$ cat src/rtl/train_sequencer.sv
// Training/inference sequencer: fetches samples, hands them to a neuron, turns results
// into errors and per-epoch absolute-error loss, and walks the epoch/sample loop.
module train_sequencer #(
  parameter int N       = 2,
  parameter int SAMPLES = 4,
  parameter int EPOCHS  = 16
) (
  input  logic              clock,
  input  logic              reset,
  input  logic              start,
  input  logic              mode,
  output logic              busy,
  output logic              done,
  input  logic              sample_valid,
  input  logic [N*8-1:0]    sample_argument,
  input  logic [15:0]       sample_target,
  output logic              sample_ready,
  output logic              train,
  output logic              argument_valid,
  output logic [N*8-1:0]    argument_data,
  input  logic              argument_ready,
  input  logic              result_valid,
  input  logic [15:0]       result_data,
  output logic              result_ready,
  output logic              error_valid,
  output logic [15:0]       error_data,
  input  logic              error_ready,
  input  logic              propagate_valid,
  input  logic [N*16-1:0]   propagate_data,
  output logic              propagate_ready,
  output logic              loss_valid,
  output logic [23:0]       loss_data,
  input  logic              loss_ready
);

  typedef enum logic [2:0] {
    IDLE,
    FETCH,
    ARG,
    RES,
    ERR,
    PRP,
    NEXT,
    LOSS
  } state_t;

  localparam int SW = (SAMPLES > 1) ? $clog2(SAMPLES) : 1;
  localparam int EW = $clog2(EPOCHS + 1);
  localparam logic [SW-1:0] LAST_SAMPLE = SW'(SAMPLES - 1);
  localparam logic [EW-1:0] EPOCH_COUNT = EW'(EPOCHS);

  state_t        state;
  logic [SW-1:0] sample_count;
  logic [EW-1:0] epoch_count;
  logic [EW-1:0] epoch_inc;
  logic [15:0]   target_q;
  logic [23:0]   loss_acc;
  logic [16:0]   diff;
  logic [15:0]   error_next;
  logic [16:0]   error_mag;
  logic [24:0]   loss_sum;
  logic [23:0]   loss_next;
  logic          propagate_unused;

  // The neuron's gradient is not needed here; it is only consumed to complete the handshake.
  assign propagate_unused = ^propagate_data;

  assign loss_data = loss_acc;
  assign epoch_inc = epoch_count + EW'(1);
  assign diff      = {target_q[15], target_q} - {result_data[15], result_data};

  // Saturate the 17-bit difference into 16 bits, then take its magnitude (|-32768| = 32768).
  always_comb begin
    error_next = diff[15:0];
    if (diff[16] != diff[15]) begin
      error_next = diff[16] ? 16'h8000 : 16'h7FFF;
    end
    error_mag = error_next[15] ? (17'd0 - {1'b1, error_next}) : {1'b0, error_next};
    loss_sum  = {1'b0, loss_acc} + {8'd0, error_mag};
    loss_next = loss_sum[24] ? 24'hFFFFFF : loss_sum[23:0];
  end

  always_ff @(posedge clock) begin
    if (reset) begin
      state           <= IDLE;
      busy            <= 1'b0;
      done            <= 1'b0;
      train           <= 1'b0;
      sample_ready    <= 1'b0;
      argument_valid  <= 1'b0;
      result_ready    <= 1'b0;
      error_valid     <= 1'b0;
      propagate_ready <= 1'b0;
      loss_valid      <= 1'b0;
      argument_data   <= '0;
      target_q        <= '0;
      error_data      <= '0;
      loss_acc        <= '0;
      sample_count    <= '0;
      epoch_count     <= '0;
    end else begin
      done <= 1'b0;
      case (state)
        IDLE: begin
          if (start) begin
            train        <= mode;
            sample_count <= '0;
            epoch_count  <= '0;
            loss_acc     <= '0;
            busy         <= 1'b1;
            sample_ready <= 1'b1;
            state        <= FETCH;
          end
        end
        FETCH: begin
          if (sample_valid && sample_ready) begin
            argument_data  <= sample_argument;
            target_q       <= sample_target;
            sample_ready   <= 1'b0;
            argument_valid <= 1'b1;
            state          <= ARG;
          end
        end
        ARG: begin
          if (argument_valid && argument_ready) begin
            argument_valid <= 1'b0;
            result_ready   <= 1'b1;
            state          <= RES;
          end
        end
        RES: begin
          if (result_valid && result_ready) begin
            error_data   <= error_next;
            loss_acc     <= loss_next;
            result_ready <= 1'b0;
            if (train) begin
              error_valid <= 1'b1;
              state       <= ERR;
            end else begin
              state <= NEXT;
            end
          end
        end
        ERR: begin
          if (error_valid && error_ready) begin
            error_valid     <= 1'b0;
            propagate_ready <= 1'b1;
            state           <= PRP;
          end
        end
        PRP: begin
          if (propagate_valid && propagate_ready) begin
            propagate_ready <= 1'b0;
            state           <= NEXT;
          end
        end
        NEXT: begin
          if (sample_count < LAST_SAMPLE) begin
            sample_count <= sample_count + SW'(1);
            sample_ready <= 1'b1;
            state        <= FETCH;
          end else begin
            sample_count <= '0;
            loss_valid   <= 1'b1;
            state        <= LOSS;
          end
        end
        LOSS: begin
          if (loss_valid && loss_ready) begin
            loss_valid  <= 1'b0;
            loss_acc    <= '0;
            epoch_count <= epoch_inc;
            if (epoch_inc == EPOCH_COUNT) begin
              done  <= 1'b1;
              busy  <= 1'b0;
              state <= IDLE;
            end else begin
              sample_ready <= 1'b1;
              state        <= FETCH;
            end
          end
        end
        default: state <= IDLE;
      endcase
    end
  end

endmodule

$ cat config.mk
export PLATFORM = asap7
export DESIGN_NAME = train_sequencer
export DESIGN_NICKNAME = d
export VERILOG_FILES = /design/src/rtl/train_sequencer.sv
export SDC_FILE = /design/constraint.sdc
export NUM_CORES = 1
export LEC_CHECK = 0
export CAP_MARGIN = 20
export CORE_ASPECT_RATIO = 1.75
export CORE_UTILIZATION = 60
export CORNER = TC
export DETAILED_ROUTE_END_ITERATION = 8
export DONT_BUFFER_PORTS = 1
export PLACE_DENSITY_LB_ADDON = 0.2
export SYNTH_ARGS = -nofsm -noshare
export SYNTH_HDL_FRONTEND = slang
export SYNTH_SLANG_ARGS = --single-unit
$ cat constraint.sdc
# times in ps, capacitances in fF
create_clock -name clock -period 1420 [get_ports clock]
set_input_delay 284 -clock clock [delete_from_list [all_inputs] [get_ports clock]]
set_output_delay 284 -clock clock [all_outputs]
set_load 5 [all_outputs]
# Word level (Yosys, flattened, before mapping)
# Cells that the tools add are included.
# word_totals
reg_bits	91
inputBits	90
out_inout_bits	65
elab_cells	127
# op_classes
add_sub_neg	5
magnitude_cmp	1
n_eq_ne	21
muxes	51
bitwise_logic	2
reduce_logical	31
# op_table
operator	n
two-way mux 24 bit	4
one-hot mux 24 bit (3 select lines)	1
two-way mux 16 bit	2
adder 24 x 17 -> 25 bit	1
two-way mux 3 bit	8
!= test 2 bit, second input constant	12
one-hot mux 3 bit (8 select lines)	1
two-way mux 1 bit	20
two-way mux 17 bit	1
subtractor 1 x 17 -> 17 bit, first input constant	1
subtractor 16 x 16 -> 17 bit	1
AND reduction 3 bit	5
nonzero test 2 bit	7
== test 3 bit, second input constant	4
one-hot mux 1 bit (2 select lines)	6
AND reduction 4 bit	3
two-way mux 5 bit	2
one-hot mux 5 bit (2 select lines)	1
AND reduction 2 bit	4
AND reduction 7 bit	1
== test 3 x 2 -> 1 bit, second input constant	2
logical AND 1 bit	6
two-way mux 2 bit	3
AND reduction 6 bit	1
13 further kinds	14

# Depth between registers and ports, before layout
# depth
ltp_word	9
ltp_mapped	28
ltp_nobuf	24

# Worst setup path after synthesis
# Ideal clock, no wire load.
# synth_path
path_type	input to register
startpoint	input result_data[0]
endpoint	register loss_acc[19] (netlist: loss_data[19])
setup_ps	20.3
arrival_ps	1152.7
required_ps	1399.7
path_slack_ps	247.0
cell_stages	26
path_buffers	2
cell_sequence	OA211x2 AOI211x1 AO221x1 BUFx6f AND4x2 NOR2x1 FAx1 NOR2x1 BUFx2 OR2x2 OA211x2 INVx1 AND2x2 FAx1 FAx1 INVx1 FAx1 INVx1 MAJx2 MAJx2 OA211x2 OR5x1 AO21x2 AOI211x1 AO31x2 AO32x2
# synth_between
elab_chain_cells	9
elab_cells_between_ends	10
classes_between	add/sub (3); eq/ne (1); mux (6)
# synth_rtl
element	line_no	text
from (decl)	23	input logic [15:0] result_data,
subtractor 16 x 16 -> 17 bit *	70	assign diff = {target_q[15], target_q} - {result_data[15], result_data};
two-way mux 16 bit or != test 1 bit (tied branches)	76, 75	
two-way mux 16 bit *	75	if (diff[16] != diff[15]) begin
subtractor 1 x 17 -> 17 bit	78	error_mag = error_next[15] ? (17'd0 - {1'b1, error_next}) : {1'b0, error_next};
two-way mux 17 bit *	78	
adder 24 x 17 -> 25 bit *	79	loss_sum = {1'b0, loss_acc} + {8'd0, error_mag};
two-way mux 24 bit *	80	loss_next = loss_sum[24] ? 24'hFFFFFF : loss_sum[23:0];
two-way mux 24 bit *	132	if (result_valid && result_ready) begin
one-hot mux 24 bit (3 select lines) *	103	case (state)
to (signal assigned)	134	loss_acc <= loss_next;
to (decl)	57	logic [23:0] loss_acc;
# Every way passes the cells marked *; elsewhere a longest branch is shown, timed or not. The select of a mux whose other input is x is not followed.
# A chain may end at the register's enable or synchronous reset.

# Worst setup path after layout
# Ends and elaborated chain as after synthesis.

==> metrics.md <==
| Metric | Value |
|---|---|
| Run status | complete, no violations |
| Critical path buffers and inverters | 2 |
| First-pass GRT wire length | 3117 um |
| Share of total power in sequential cells | 33.6% |
| Max_cap viols | 0 |
| Adder-cell share of the synthesized area | ~2.8% |
| Crit path largest cell delay | about 94 ps |
| Worst reg2reg path endpoint | loss_data[19] |
| Detailed Routing Iterations Pass 1 | 4 |
| Arrival time worst endpoint | 1208 ps |
| WL per Instance | roughly 2.1 um |
| Setup skew after layout | about 7.2 ps |
| Synthesized-area fraction occupied by and/or/nand/nor cells | around a quarter |
| Post-synthesis compound-gate area fraction | a little under a third |
| Weighted congestion reported at the end of routability-driven placement | 0.5291 |
| Antenna Violating Nets Remaining | 0 |
| Yosys top cell area share | 26.26% |
| Peak supply drop | between 0.001 and 0.0015 V |
| Fmax | about 870 MHz |
| Setup violations, final | 0 |
| Clock share of power | ~17% |
| Number of buffers inserted by hold repair at cts | 0 |
| Cells after DPL | around 900 |
| Hold path depth | 1 |
| Max-slew headroom | between 20% and 30% |
| Power Dens Cells | approximately 2700 mW/mm^2 |
| Unique cell type count in the Yosys netlist | 44 |
| Largest delay share family, worst path | compound AO/OA/AOI/OAI gates |
| Share of layout cells above drive strength 1 | around 36% |
| Number of warning messages in the yosys log | 1 |
| Number of antenna repair diodes | 0 |
| Share of total power consumed by net switching | 39.29% |
| Required time of the critical path | ~1500 ps |
| Synthesized-area fraction occupied by xor and xnor cells | 8.930% |
| M4 global-route usage | under 10% |
| Peak fanout along the critical path | 13 |
| Setup slack, reg-to-reg | about 400 ps |
| Number of nets at the end of the flow | about 880 |
| Area of the placeable core | between 150 and 200 um^2 |
| Reg-to-reg startpoint | target_q[0] |
| Max-slew violation total from the final report | 0 |
| Unrepaired setup endpoints after global routing | false |
| Element type at the critical path end | flip-flop |
| Share of flip-flops with an asynchronous set or reset after synthesis | 0% |
| TritonCTS sink count | around 90 |
| Minimum clock period after layout | between 1000 and 1500 ps |
| Reg2Reg Depth | 23 |
| Overall track demand over capacity in global routing | a little over a tenth |
| Clock insertion delay at the later pin of the skew report | between 60 and 70 ps |
| Combinational share of power | 49.6% |
| Die Height | roughly 19 um |
| Number of global-route vias before repair | ~6700 |
| Netlist area before placement | between 100 and 150 um^2 |
| Cell type of the slowest stage on the worst timing path | FAx1 |
| CP startpoint kind | input pin |
| Mean Syn Cell Area | ~0.12 um^2 |
| Worst hold slack after final layout | roughly 57 ps |
| Global routing's busiest layer | M3 |
| Number of storage elements in the synthesis netlist | just over 90 |
| Worst min-delay path endpoint | error_data[2] |
| CTS tree | done |
| Number of buffers created by CTS | 9 |
| List of cells traversed by the critical path | OA211x2 > AOI211x1 > AO221x1 > AND4x2 > NOR2x1 > FAx1 > NOR2x1 > BUFx3 > AO21x1 > OA211x2 > AO21x1 > AND2x2 > OR2x2 > FAx1 > INVx1 > MAJx2 > MAJx2 > OA211x2 > OR5x1 > AO21x2 > AOI211x1 > AO31x2 > AO32x2 |
| Instance count of the mapped netlist | just over 800 |
| Die outline area | between 200 and 250 um^2 |
| Syn-to-layout area delta | 2.625% |
| Fraction of the cycle the final worst path needs | a little over 80% |
| Via density per instance | ~7.6 |
| Drt initial violations | 161 |
| Measured slew at the worst slew-check pin | 236.0 ps |
| Deepest clock path buffer count | 2 |
| Largest area contributor in the synthesized netlist | DFFHQNx1 |
| Cell type with the highest occurrence count on the critical path | OA211x2 |
| Number of H-tree branching levels | 3 |
| I/O pin count | roughly 160 |
| Largest family of logic cells by synthesized area | compound AO/OA/AOI/OAI gates |
| Path type of the worst min-delay path | flip-flop to flip-flop |
| Switching Power | roughly 0.00011 W |
| Cell with the most instances after synthesis | INVx1 |
| Internal | about 0.00017 W |
| Hold Crit Start | error_data[2] |
| Ranking of synthesized cells by instance count | INVx1 (92), DFFHQNx1 (91), NAND2x1 (82), OA211x2 (65), AO21x1 (50) |
| Leak Pwr | slightly below 90 nW |
| Via total after detailed routing | roughly 7000 |
| Initial core utilization | 60.79% |
| Final hold violations | 0 |
| CTS root buffer | BUFx4 |
| Maximum number of pins on one net before global-route repair | just under 70 |
| Clock transition at the register clock pins on the worst setup and hold paths after CTS | roughly 28 ps |
| Post-synthesis sequential area ratio | about a quarter |
| Most area-consuming cells after synthesis | DFFHQNx1 (26%), OA211x2 (7.5%), NAND2x1 (7.1%) |
| M2 GRT Util | around a fifth |
| Fin cells | 913 |
| Setup TNS after final layout | 0 ps |
| Total design power | ~0.00028 W |
| Synth Flop Type | DFFHQNx1 |
| Grt ovf | 0 |
| Count of buffers added by post-CTS timing repair for setup | 0 |
| Quantity of I/O buffers inserted on ports | 0 |
| Net count after synthesis | slightly above 900 |
| Die X | 11.81 um |
| # DRC | 0 |
| M3 usage in global routing | 24.12% |
| Detailed Place HPWL | roughly 1500 um |
| Final routed wirelength across all metal layers | 1953 um |
| Kind of critical path | input pin to flip-flop |
| Resize count post-CTS | 0 |
| Site row count | 63 |
-- cells in the final DEF, fill, tap and decap left out, drive strengths merged, types with 4 or more instances in the layout --
master and count:
OR2 39, XOR2 22, AND3 23, AND2 33
NAND3 5, OA21 25, DFFHQN 91, MAJ 14
OA211 65, NOR2 30, AO22 4, FA 5
OA31 8, AO221 6, INV 94, AND4 13
AOI211 15, OR3 15, AO31 5, OR4 12
AO21 53, NAND2 82, BUF 16, AOI21 19
AO32 8, OR5 6, XNOR2 34, OA22 5
AO211 8, OAI21 19
-- logic make-up (layout without fill, tap and decap cells) --
kind of cell	count (synthesis)	after routing
flops	91	91
xor+xnor	56	56
fa+ha+maj	19	19
simple gates	262	262
compound gates	248	248
buf+inv	135	111
-- registers in the layout, indices dropped and copies added (netlist names) --
signal / count
loss_data: 24
argument_data: 16
error_data: 16
target_q: 16
epoch_count: 5
state: 3
sample_count: 2
argument_valid: 1
busy: 1
done: 1
error_valid: 1
loss_valid: 1
propagate_ready: 1
result_ready: 1
sample_ready: 1
train: 1
-- power groups by stage --
| stage | clock network (W) | logic (W) | registers [W] |
|---|---|---|---|
| finish | 0.0000460 | 0.000137 | 0.0000926 |
| global route | 0.0000486 | 0.000142 | 0.0000931 |
| CTS | 0.0000464 | 0.000136 | 0.0000926 |
| detailed placement | 0 | 0.000136 | 0.0000960 |
| global placement | 0 | 0.000134 | 0.0000959 |
| floorplan | 0 | 0.000130 | 0.0000921 |
-- worst max path at each step --
stage | slack, ps | depth (start not counted) | to | from
finish | 266 | 23 | loss_data[19] | result_data[0]
global route | 240 | 23 | loss_data[19] | result_data[0]
CTS | 273 | 23 | loss_data[19] | result_data[0]
detailed placement | 198 | 23 | loss_data[19] | result_data[0]
global placement | 202 | 23 | loss_data[19] | result_data[0]
floorplan | 247 | 26 | loss_data[19] | result_data[0]
-- worst register-to-register path: cells and delay by family (launching register included) --
kind / cells / stage delay, ps
AOI/OAI and AO/OA: 11 / 484
and+or+nand+nor: 6 / 210
adders and majority gates: 4 / 193
DFF: 1 / 69
buffers and inverters: 2 / 54
-- routing by layer --
layer  vias up  part of all wire, %  wire (um)
M7           -                    0          0
M6           0                    0          0
M5           0                  4.7         92
M4          81                  9.0        175
M3         354                   54       1064
M2        3768                   32        621
M1        2759                    -          -
-- area by class of cell --
type	count	area (um^2)
Multi-Input combinational cell	585	67.21
Fill cell	873	62.53
Sequential cell	91	26.54
Inverter	92	4.039
Tap cell	126	3.674
Clock buffer	12	1.356
Clock inverter	3	0.5540
Timing Repair Buffer	4	0.3499
-- through the flow --
step / util, % / cell area (um^2) / worst slack [ps]
final: 62.39 / 103.7 / 265.6
after global routing: 62.39 / 103.7 / 240.1
after CTS: 62.39 / 103.7 / 273.3
after detailed placement: 61.24 / 101.8 / 198.3
after global placement: 61.24 / 101.8 / 201.7
after floorplan: - / 101.1 / 247.0
Note: power is estimated with default switching activity, not from simulation.
